--- config.mk ---
export PLATFORM = ihp-sg13g2
export DESIGN_NAME = parking_slot_controller
export DESIGN_NICKNAME = d
export VERILOG_FILES = /design/src/rtl/parking_slot_controller.sv
export SDC_FILE = /design/constraint.sdc
export NUM_CORES = 1
export LEC_CHECK = 0
export ABC_CLOCK_PERIOD_IN_PS = 1200
export BUFFER_PORTS_ARGS = -buffer_cell sg13g2_buf_2
export CAP_MARGIN = 20
export CELL_PAD_IN_SITES_DETAIL_PLACEMENT = 1
export CELL_PAD_IN_SITES_GLOBAL_PLACEMENT = 2
export CORE_AREA = 18 18 81 84
export CTS_BUF_LIST = sg13g2_buf_8
export CTS_CLUSTER_DIAMETER = 80
export DETAILED_ROUTE_END_ITERATION = 16
export DIE_AREA = 0 0 99 102
export PLACE_DENSITY = 0.92
export SKIP_LAST_GASP = 1
export SLEW_MARGIN = 0
export SYNTH_ARGS = -nofsm -noshare
export SYNTH_HDL_FRONTEND = slang
export SYNTH_SLANG_ARGS = --single-unit
--- constraint.sdc ---
create_clock -name i_clk -period 1.2 [get_ports i_clk]
set_input_delay 0.3 -clock i_clk [delete_from_list [all_inputs] [get_ports i_clk]]
set_output_delay 0.3 -clock i_clk [all_outputs]
set_load 0.02 [all_outputs]
--- src/rtl/parking_slot_controller.sv ---
// parking_slot_controller
//
// Sequential front end of the parking system. Each raw sensor is passed
// through a two-flop synchroniser and a debounce counter. A rising edge on
// the debounced level becomes a single one-cycle event. The events drive a
// two-state FSM that maintains the 4-slot occupancy map: entries fill the
// lowest free slot, and exits free the slot chosen on i_switch.
//
// Ports:
//   i_clk             system clock (40 MHz domain)
//   i_reset           asynchronous reset, active-low (0 = reset)
//   i_entry_sensor    raw entry sensor, asynchronous, may bounce
//   i_exit_sensor     raw exit sensor, asynchronous, may bounce
//   i_switch[1:0]     index of the slot being vacated, sampled on the exit event
//   o_slots[3:0]      occupancy map, bit i = 1 means slot i is occupied
//   o_door_open_pulse one-cycle pulse on an accepted entry or exit
//   o_full_pulse      one-cycle pulse when an entry is refused because all slots are full
//   o_error_pulse     one-cycle pulse on an exit naming an empty slot, or on a dropped simultaneous entry
//   o_busy            high while the FSM is in HOLD
module parking_slot_controller #(
  parameter int DEBOUNCE_CYCLES = 4
) (
  input  logic       i_clk,
  input  logic       i_reset,
  input  logic       i_entry_sensor,
  input  logic       i_exit_sensor,
  input  logic [1:0] i_switch,
  output logic [3:0] o_slots,
  output logic       o_door_open_pulse,
  output logic       o_full_pulse,
  output logic       o_error_pulse,
  output logic       o_busy
);

  localparam int CNT_W = $clog2(DEBOUNCE_CYCLES + 1);
  localparam logic [CNT_W-1:0] CNT_LAST = CNT_W'(DEBOUNCE_CYCLES - 1);

  localparam logic [0:0] ST_IDLE = 1'b0;
  localparam logic [0:0] ST_HOLD = 1'b1;

  // Index 0 is the entry sensor and index 1 is the exit sensor.
  logic [1:0]            w_raw;
  logic [1:0]            r_sync1;
  logic [1:0]            r_sync2;
  logic [1:0]            r_level;
  logic [1:0]            r_prev;
  logic [1:0][CNT_W-1:0] r_cnt;

  logic       w_entryRise;
  logic       w_exitRise;
  logic [3:0] w_fillMask;
  logic       w_full;

  logic [0:0] r_state;
  logic [3:0] r_slots;
  logic       r_door;
  logic       r_fullPulse;
  logic       r_error;

  assign w_raw = {i_exit_sensor, i_entry_sensor};

  // Synchroniser, debounce counter and previous-level register for both sensors.
  // The counter reaches its terminal value on the DEBOUNCE_CYCLES-th consecutive
  // differing sample. At that point the debounced level adopts the new value.
  always_ff @(posedge i_clk or negedge i_reset) begin
    if (!i_reset) begin
      r_sync1 <= '0;
      r_sync2 <= '0;
      r_level <= '0;
      r_prev  <= '0;
      r_cnt   <= '0;
    end else begin
      r_sync1 <= w_raw;
      r_sync2 <= r_sync1;
      r_prev  <= r_level;
      for (int s = 0; s < 2; s++) begin
        if (r_sync2[s] == r_level[s]) begin
          r_cnt[s] <= '0;
        end else if (r_cnt[s] == CNT_LAST) begin
          r_level[s] <= r_sync2[s];
          r_cnt[s]   <= '0;
        end else begin
          r_cnt[s] <= r_cnt[s] + 1'b1;
        end
      end
    end
  end

  assign w_entryRise = r_level[0] & ~r_prev[0];
  assign w_exitRise  = r_level[1] & ~r_prev[1];

  // ~s & (s + 1) isolates the lowest zero bit of s.
  // When all four slots are occupied, the sum wraps to zero, so the mask is empty.
  assign w_fillMask = ~r_slots & (r_slots + 4'd1);
  assign w_full     = &r_slots;

  // Event FSM. All pulses default low, so each pulse lasts exactly one cycle.
  // An exit takes precedence over a simultaneous entry. The dropped entry is
  // reported on the error pulse.
  always_ff @(posedge i_clk or negedge i_reset) begin
    if (!i_reset) begin
      r_state     <= ST_IDLE;
      r_slots     <= '0;
      r_door      <= 1'b0;
      r_fullPulse <= 1'b0;
      r_error     <= 1'b0;
    end else begin
      r_door      <= 1'b0;
      r_fullPulse <= 1'b0;
      r_error     <= 1'b0;
      case (r_state)
        ST_IDLE: begin
          if (w_exitRise) begin
            r_state <= ST_HOLD;
            if (r_slots[i_switch]) begin
              r_slots[i_switch] <= 1'b0;
              r_door            <= 1'b1;
            end else begin
              r_error <= 1'b1;
            end
            if (w_entryRise) begin
              r_error <= 1'b1;
            end
          end else if (w_entryRise) begin
            r_state <= ST_HOLD;
            if (w_full) begin
              r_fullPulse <= 1'b1;
            end else begin
              r_slots <= r_slots | w_fillMask;
              r_door  <= 1'b1;
            end
          end
        end
        default: begin
          if (r_level == 2'b00) begin
            r_state <= ST_IDLE;
          end
        end
      endcase
    end
  end

  assign o_slots           = r_slots;
  assign o_door_open_pulse = r_door;
  assign o_full_pulse      = r_fullPulse;
  assign o_error_pulse     = r_error;
  assign o_busy            = (r_state == ST_HOLD);

endmodule

==> run_results.csv, run 1 <==
group,metric,value,unit
worst_setup_path,cp_cell_sequence,"and2_1 -> nand4_1 -> a22oi_1 -> inv_1",
clock_network,postCtsSetupBuffers,0,
worst_setup_path,cp.required,1230,ps
clock_network,clock_sinks,22,
yosys,syn_area,0.001640,mm^2
worst_setup_path,cp_slowest_stage_delay,220,ps
timing,drv_fanout,0,
global_route,grt_overflow,0,
status,status,"finished clean",
clock_network,clkLatencyLatePin,140,ps
worst_setup_path,critPathMaxFanout,5,
power,power,2465,uW
yosys,ys_ff_latch,22,
place,port_buffers,13,
global_route,first_global_vias,637,
floorplanning,core_region_area,0.004010,mm^2
layout,drive_above_1_share,21.78,%
min_path,hp-class,"reg -> reg",
drt,drt_first_pass_iters,4,
layout,insertedDiodeCount,0,
floorplanning,taps,0,
global_route,grt_usage,3.838,%
timing,worst_clock_skew,1.798,ps
layout,nets,107,
timing,min_period,840.1,ps
layout,fin_cells,101,
floorplanning,die_x,99,um
place,gp_congestion,0.4506,
clock_network,hold_buffers,0,
clock_network,cts_tree,"built",
layout,layout_common_cells,"dfrbpq_1 (22), buf_2 (13), nor2_1 (9), inv_1 (7), nand2_1 (7)",
drt,ant_nets,0,
clock_network,numCtsBuffers,5,
layout,area_growth,16.37,%
power,ir_worst_vdd,8657,uV
floorplanning,start_util,40.90,%
clock_network,cts_buffer_depth,2,
timing,max_slew_margin,91.24,%
power,p_leak,0.1321,uW
yosys,ys_seq_area_share,65.71,%
timing,tns,0,ps
clock_network,clockRootBuffer,"buf_8",
global_route,antenna_found_initial,0,
timing,rsz0062_at_grt,"no",
worst_setup_path,worstPathArrival,870,ps
clock_network,htreeDepth,2,
drt,totalWireLength,2448,um
timing,fin_crit_sh,70.01,%
clock_network,clkSlewWorstSetupHoldPaths,30,ps
drt,post_drt_wl_per_cell,24.24,um
timing,finalSetupViolations,0,
place,dp.cells,94,
layout,final_common_cell,"dfrbpq_1",
floorplanning,die_h,102,um
clock_network,cts_repair_resize_count,0,
run,cap_violations,0,
worst_setup_path,crit_buf_inv,1,
timing,finalHoldViolCount,0,
worst_setup_path,crit_path_end_kind,"flip-flop",
place,hpwl,1867,um
timing,worst_pin_slew,219.5,ps
drt,via_count,589,
global_route,grt_max_degree,9,
yosys,syn_nets,84,
worst_setup_path,critPathSlowestCell,"dfrbpq_1",
worst_setup_path,crit_type,"reg -> reg",
floorplanning,boundaryPins,14,
power,p_per_area,1291,mW/mm^2
yosys,syn_area_per_cell,21.03,um^2
floorplanning,fp.dieArea,0.01010,mm^2
global_route,grt_pass1_wl,4053,um
worst_setup_path,cp_top_family,"simple AND/OR/NAND/NOR gates",
drt,drt_iter0_drc,25,
yosys,syn_inst,78,
yosys,synth_cell_types,18,
layout,finish.utilization,47.60,%
timing,fmax,1190,MHz
yosys,synth_flop_cell,"dfrbpq_1",
timing,final-max-slew-violation-count,0,
worst_setup_path,cp-start-kind,"flip-flop",
floorplanning,rows,17,
yosys,yosys_warnings,1,
drt,routed_via_density,5.832,
drt,drc,0,
## cell type report
cell class                      count  area, um^2
Clock inverter                      2       10.89
Multi-Input combinational cell     51       535.2
Fill cell                         270        2101
Timing Repair Buffer               16       139.7
Clock buffer                        5       117.9
Inverter                            5       27.22
Sequential cell                    22        1078
## metrics by stage
| step | hold WS, ps | cell area [um^2] | setup WS, ps |
|---|---|---|---|
| 2_1_floorplan | 183.6 | 1640 | 411.7 |
| 3_3_place_gp | 185.9 | 1780 | 324.4 |
| 3_5_place_dp | 188.4 | 1780 | 322.7 |
| 4_1_cts | 197.4 | 1909 | 357.1 |
| 5_1_grt | 199.3 | 1909 | 261.4 |
| 6_report | 193.9 | 1909 | 359.9 |
## registers in the layout, summed over array words and instances, names as in the netlist
name / flops
o_slots: 4
r_sync1: 2
o_busy: 1
o_door_open_pulse: 1
r_sync2: 2
r_cnt: 6
o_error_pulse: 1
o_full_pulse: 1
r_prev: 2
r_level: 2
## where the power goes
group / switching, uW / internal, uW / total (uW)
Sequential: 144 / 1300 / 1450
Combinational: 273 / 252 / 525
Clock: 178 / 312 / 490
Total: 596 / 1870 / 2460
## path summary, 6_finish.rpt
| path | to | slack [ps] | start | cells past startpoint |
|---|---|---|---|---|
| max | o_slots[0] | 360 | o_slots[0] | 4 |
| min | r_sync2[0] | 190 | r_sync1[0] | 0 |
| max reg2reg | o_slots[0] | 360 | o_slots[0] | 4 |
| min reg2reg | r_sync2[0] | 190 | r_sync1[0] | 0 |
| max in group asynchronous | r_level[1] | 580 | i_reset | 2 |
| min in group asynchronous | r_sync2[1] | 340 | i_reset | 1 |
## synthesized netlist by cell type, drive strengths merged, types with 2 or more instances
| cell type | n | area (um^2) |
|---|---|---|
| a21oi | 5 | 45.36 |
| nor2 | 9 | 65.32 |
| nand2b | 6 | 65.32 |
| nand2 | 7 | 50.80 |
| nor3 | 4 | 43.55 |
| nand3 | 2 | 18.14 |
| inv | 5 | 27.22 |
| mux2 | 5 | 90.72 |
| o21ai | 2 | 18.14 |
| dfrbpq | 22 | 1078 |
| xnor2 | 4 | 58.06 |
| a22oi | 3 | 32.55 |
## layer usage
layer   routed length, um  global-route usage (%)
Metal5                  0                       0
Metal4                  4                       0
Metal3                973                   5.500
Metal2               1470                   10.34
## cells by family (layout without fill, tap and decap cells)
kind of cell | after synthesis | after routing | synth area share (%)
compound gates | 10 | 10 | 5.856
flops | 22 | 22 | 65.71
simple gates | 32 | 32 | 17.70
buf+inv | 5 | 28 | 1.659
mux | 5 | 5 | 5.531
xor+xnor | 4 | 4 | 3.540
Note: power is estimated with default switching activity, not from simulation.
==> inputs of run 2 (changes only) <==
--- a/config.mk
+++ b/config.mk
@@ -5,17 +5,17 @@
 export SDC_FILE = /design/constraint.sdc
 export NUM_CORES = 1
 export LEC_CHECK = 0
-export ABC_CLOCK_PERIOD_IN_PS = 1200
+export ABC_CLOCK_PERIOD_IN_PS = 800
 export BUFFER_PORTS_ARGS = -buffer_cell sg13g2_buf_2
 export CAP_MARGIN = 20
 export CELL_PAD_IN_SITES_DETAIL_PLACEMENT = 1
 export CELL_PAD_IN_SITES_GLOBAL_PLACEMENT = 2
-export CORE_AREA = 18 18 81 84
+export CORE_MARGIN = 18
+export CORE_UTILIZATION = 40
 export CTS_BUF_LIST = sg13g2_buf_8
 export CTS_CLUSTER_DIAMETER = 80
 export DETAILED_ROUTE_END_ITERATION = 16
-export DIE_AREA = 0 0 99 102
-export PLACE_DENSITY = 0.92
+export PLACE_DENSITY = 0.89
 export SKIP_LAST_GASP = 1
 export SLEW_MARGIN = 0
 export SYNTH_ARGS = -nofsm -noshare
==> constraint.sdc (replaced) <==
create_clock -name i_clk -period 0.8 [get_ports i_clk]
set_input_delay 0.2 -clock i_clk [delete_from_list [all_inputs] [get_ports i_clk]]
set_output_delay 0.2 -clock i_clk [all_outputs]
set_load 0.02 [all_outputs]
==> run 2 against run 1 <==
Compared with the run above:
- via count increased by 11%
- critical path depth increased by 1
- highest routed layer unchanged
- die area is 0.90% lower
- clock skew up 0.88 ps
- maximum frequency is 9.7% higher
- first-iteration DRC count is 16% lower
- total power grew 59%
- worst hold slack lost 46 ps
- clock power rose by 52%
==> run_results.csv, run 2 (synthesized netlist as in run 1, its figures left out) <==
group,metric,value,unit
timing,final-max-slew-violation-count,0,
worst_setup_path,critPathMaxFanout,3,
place,pre_cts_slack,23.97,ps
layout,final_area,0.002094,mm^2
drt,post_drt_wl_per_cell,22.27,um
timing,worst_clock_skew,2.681,ps
drt,via_count,656,
layout,largest_reg_flops,6,
timing,fin_crit_sh,95.69,%
floorplanning,boundaryPins,14,
timing,max_slew_margin,94.33,%
global_route,grt_usage,3.857,%
worst_setup_path,cp-start-kind,"flip-flop",
worst_setup_path,crit_path_end_kind,"flip-flop",
floorplanning,rows,16,
global_route,antenna_found_initial,0,
layout,layout_common_cells,"dfrbpq_1 (20), buf_2 (15), buf_1 (11), nor2_1 (9), buf_8 (8)",
power,p_leak,0.1104,uW
floorplanning,taps,0,
power,power_frac_clock,18.9,%
layout,insertedDiodeCount,0,
power,ir_worst_vdd,13800,uV
clock_network,clkLatencyLatePin,140,ps
place,dp.cells,102,
power,power,3931,uW
layout,fillCellCount,251,
power,power_switching,960.8,uW
clock_network,numCtsBuffers,5,
timing,min_period,765.5,ps
timing,setup_ws,34.52,ps
power,power.internal,2970,uW
place,hpwl,1855,um
timing,drv_fanout,0,
layout,final_common_cell,"dfrbpq_1",
clock_network,clock_sinks,22,
place,gp_congestion,0.4545,
floorplanning,fp.dieArea,0.01001,mm^2
place,port_buffers,13,
layout,drive_above_1_share,30.70,%
drt,totalWireLength,2539,um
layout,area_growth,27.65,%
worst_setup_path,crit_type,"reg -> reg",
clock_network,cts_tree,"built",
drt,ant_nets,0,
power,pwr-share-seq,54.0,%
timing,fmax,1306,MHz
floorplanning,die_x,100.0,um
clock_network,clkSlewWorstSetupHoldPaths,30,ps
drt,routed_via_density,5.754,
status,status,"finished clean",
clock_network,cts_buffer_depth,2,
layout,largest-register,"r_cnt",
worst_setup_path,cp.required,810,ps
drt,drt_iter0_drc,21,
global_route,grt_max_degree,9,
global_route,grt_overflow,0,
timing,rsz0062_at_grt,"yes",
power,p_sw_share,24.44,%
worst_setup_path,worstPathArrival,770,ps
timing,finalSetupViolations,0,
power,p_comb_share,27.1,%
drt,drc,0,
timing,worst_pin_slew,142.2,ps
clock_network,hold_buffers,0,
floorplanning,die_h,100.0,um
layout,nets,120,
clock_network,clockRootBuffer,"buf_8",
run,cap_violations,0,
layout,fin_cells,114,
global_route,first_global_vias,666,
power,p_per_area,1877,mW/mm^2
clock_network,htreeDepth,2,
floorplanning,core_region_area,0.003832,mm^2
drt,drt_first_pass_iters,4,
global_route,grt_pass1_wl,3960,um
floorplanning,start_util,42.80,%
place,placed_cell_area,0.001871,mm^2
timing,tns,0,ps
timing,finalHoldViolCount,0,
min_path,hp-class,"in -> reg",
-- run 2: cell count changes in the layout (fill, tap and decap cells not counted), sizes merged --
cell,previous run,this run
buf,21,34
-- run 2: per-layer routing --
metal	wire length (um)	up-vias	track usage (%)
Metal5	0	-	0
Metal4	42	0	0
Metal3	1094	9	6.153
Metal2	1403	292	9.689
Metal1	-	355	-
-- run 2: timing repair --
action / 4_1_cts / 5_1_grt
pin swaps: 0 / 4
setup buffers: 0 / 5
gates resized for setup: 1 / 11
setup endpoints to repair: 1 / 7
-- run 2: worst paths after layout --
path	from	endpoint	slack, ps	cells past startpoint
worst min register to register	r_sync1[0]	r_sync2[0]	190	0
worst min-delay path	i_exit_sensor	r_sync1[1]	150	1
worst max register to register	r_prev[0]	o_slots[2]	30	5
min in group asynchronous	i_reset	r_sync1[1]	330	1
worst max-delay path	r_prev[0]	o_slots[2]	30	5
max in group asynchronous	i_reset	o_error_pulse	350	2
-- run 2: layout make-up --
cell class	instances	area (um^2)	area share, %
clock buffer	5	117.9	5.633
multi-input combinational	51	569.7	27.21
sequential	22	1081	51.65
clock inverter	2	10.89	0.5199
inverter	5	27.22	1.300
timing repair buffer	29	286.7	13.69
-- run 2: metrics by stage --
step	utilization [%]	hold WS, ps
after floorplan	-	183.6
after global placement	48.82	185.2
after detailed placement	48.82	186.8
after CTS	52.23	142.2
after global routing	54.64	136.3
final	54.64	147.4
-- run 2: power by group through the flow --
| stage | Sequential (uW) | Combinational (uW) | Clock [uW] |
|---|---|---|---|
| finish | 2120 | 1060 | 743 |
| global route | 2160 | 1190 | 812 |
| CTS | 2110 | 957 | 768 |
| detailed placement | 2120 | 944 | 0 |
| global placement | 2110 | 918 | 0 |
| floorplan | 2220 | 464 | 0 |
-- run 2: critical path, stage by stage (launching register included) --
cell,delay (ps)
dfrbpq_1,170
nand2b_2,110
nor3_2,130
buf_1,100
nand2_2,40
o21ai_1,90
==> inputs of run 3 (changes only) <==
--- a/config.mk
+++ b/config.mk
@@ -11,11 +11,10 @@
 export CELL_PAD_IN_SITES_DETAIL_PLACEMENT = 1
 export CELL_PAD_IN_SITES_GLOBAL_PLACEMENT = 2
 export CORE_MARGIN = 18
-export CORE_UTILIZATION = 40
-export CTS_BUF_LIST = sg13g2_buf_8
+export CORE_UTILIZATION = 38
 export CTS_CLUSTER_DIAMETER = 80
 export DETAILED_ROUTE_END_ITERATION = 16
-export PLACE_DENSITY = 0.89
+export PLACE_DENSITY = 0.85
 export SKIP_LAST_GASP = 1
 export SLEW_MARGIN = 0
 export SYNTH_ARGS = -nofsm -noshare
==> run 3 against run 2 <==
Compared with the run above:
- count of clock-buffer cells in the layout unchanged
- maximum frequency shrank 5.6%
- non-clock buffer count rose by 7
- combinational power is 20% higher
- total power shrank 4.4%
- register-to-register slack got worse by 50 ps
- wire length grew 15%
- sequential share of layout area is 0.85 points higher
- critical path type unchanged
- the run now ends with setup timing unresolved
- clock skew is 4.3 ps higher
- die area rose by 3.4%
- sequential cell count unchanged
==> run_results.csv, run 3 (synthesized netlist as in run 1, its figures left out) <==
group,metric,value,unit
worst_setup_path,crit_type,"reg -> reg",
worst_setup_path,reg2reg_from,"o_slots[1]",
floorplanning,core_region_area,0.004195,mm^2
global_route,antenna_found_initial,0,
drt,ant_nets,0,
drt,drt_iter0_drc,43,
timing,max_slew_margin,92.59,%
layout,layout_common_cells,"buf_1 (19), buf_2 (18), dfrbpq_1 (17), nor2_1 (9)",
floorplanning,taps,0,
global_route,grt_overflow,0,
clock_network,cts_buffer_depth,2,
power,p_per_area,1814,mW/mm^2
clock_network,clock_sinks,22,
timing,fmax,1234,MHz
power,power,3756,uW
min_path,hp-class,"in -> reg",
clock_network,cts_tree,"built",
layout,largest_reg_flops,6,
place,dp.cells,101,
timing,worst_clock_skew,6.937,ps
status,violations,"setup timing",
timing,finalSetupViolations,1,
layout,drive_above_1_share,28.10,%
timing,min_period,810.7,ps
floorplanning,fp.dieArea,0.01034,mm^2
floorplanning,boundaryPins,14,
floorplanning,die_x,101.7,um
place,gp_congestion,0.4665,
worst_setup_path,crit_path_end_kind,"flip-flop",
worst_setup_path,cp_top_family,"simple AND/OR/NAND/NOR gates",
global_route,grt_usage,4.071,%
place,pre_cts_slack,6.343,ps
global_route,grt_max_degree,9,
clock_network,clkSlewWorstSetupHoldPaths,70,ps
drt,drt_first_pass_iters,4,
timing,finalHoldViolCount,0,
timing,fin_crit_sh,101.3,%
status,status,"finished, violations left",
layout,fin_cells,121,
layout,area_growth,26.22,%
timing,setup_ws,-10.67,ps
power,p_leak,0.1314,uW
drt,post_drt_wl_per_cell,24.04,um
worst_setup_path,cp.required,870,ps
worst_setup_path,r2r_end,"o_full_pulse",
worst_setup_path,worstPathArrival,880,ps
clock_network,clockRootBuffer,"buf_2",
timing,final-max-slew-violation-count,0,
global_route,first_global_vias,729,
place,hpwl,2005,um
power,ir_worst_vdd,8380,uV
floorplanning,rows,17,
worst_setup_path,critPathSlowestCell,"dfrbpq_1",
timing,worst_pin_slew,185.9,ps
layout,fillCellCount,287,
timing,tns,-10.67,ps
worst_setup_path,crit_buf_inv,1,
worst_setup_path,ff2ff_path_depth,4,
layout,final_area,0.002070,mm^2
clock_network,numCtsBuffers,5,
layout,largest-register,"r_cnt",
clock_network,clkLatencyLatePin,200,ps
drt,routed_via_density,5.595,
layout,final_common_cell,"buf_1",
min_path,whs_endpoint,"r_sync1[1]",
worst_setup_path,cp_cell_sequence,"and2_2 -> nand4_1 -> buf_1 -> nor3_2",
worst_setup_path,critPathMaxFanout,3,
min_path,hold_path.startpoint,"i_exit_sensor",
drt,drc,0,
worst_setup_path,r2r_slack,-10,ps
place,port_buffers,13,
floorplanning,die_h,101.7,um
worst_setup_path,cp-start-kind,"flip-flop",
min_path,hold_depth,1,
drt,totalWireLength,2909,um
timing,rsz0062_at_grt,"yes",
drt,via_count,677,
worst_setup_path,cp_slowest_stage_delay,200,ps
run,cap_violations,0,
global_route,grt_pass1_wl,4478,um
layout,insertedDiodeCount,0,
layout,nets,127,
timing,drv_fanout,0,
floorplanning,start_util,39.10,%
place,placed_cell_area,0.001833,mm^2
clock_network,htreeDepth,2,
[run 3: timing repair]
action,in CTS,in global routing
setup buffers,3,10
endpoints found under the hold margin,0,0
hold buffers,0,0
gates cloned,0,0
endpoints found under the setup margin,5,12
resized for setup,7,8
pin swaps,3,7
[run 3: cell type report]
class                           instances  area [um^2]  area share (%)
Inverter                                5        27.22           1.315
Multi-Input combinational cell         51        549.8           26.56
Sequential cell                        22         1087           52.50
Clock buffer                            5        45.36           2.191
Timing Repair Buffer                   36        350.2           16.91
Clock inverter                          2        10.89          0.5259
[run 3: layer usage]
metal   vias up  GRT usage [%]  wire length, um
Metal3        2          5.988             1161
Metal5        -              0                0
Metal1      365              -                -
Metal4        0              0               10
Metal2      310          10.99             1738
[run 3: how the worst max path moves through the flow]
stage,from,endpoint,slack (ps),cells past startpoint
4_1_cts,o_slots[2],o_slots[2],-10,2
3_5_place_dp,r_prev[0],o_slots[3],6,4
2_1_floorplan,o_slots[0],o_slots[0],10,4
3_3_place_gp,i_switch[0],o_error_pulse,10,4
6_report,o_slots[1],o_full_pulse,-10,4
5_1_grt,o_slots[1],o_full_pulse,-70,4
[run 3: worst reg2reg max path, stage by stage (launching register included)]
cell	delay (ps)
dfrbpq_1	200
and2_2	110
nand4_1	180
buf_1	120
nor3_2	70
[run 3: power breakdown]
group,switching (uW),internal (uW)
clock network,231,132
logic,606,667
registers,154,1960
total,992,2760
[run 3: per-stage QoR]
step	hold slack [ps]	utilization [%]
2_1_floorplan	183.6	-
3_5_place_dp	186.9	43.69
5_1_grt	40.97	49.35
4_1_cts	68.18	46.76
3_3_place_gp	186.7	43.69
6_report	78.17	49.35
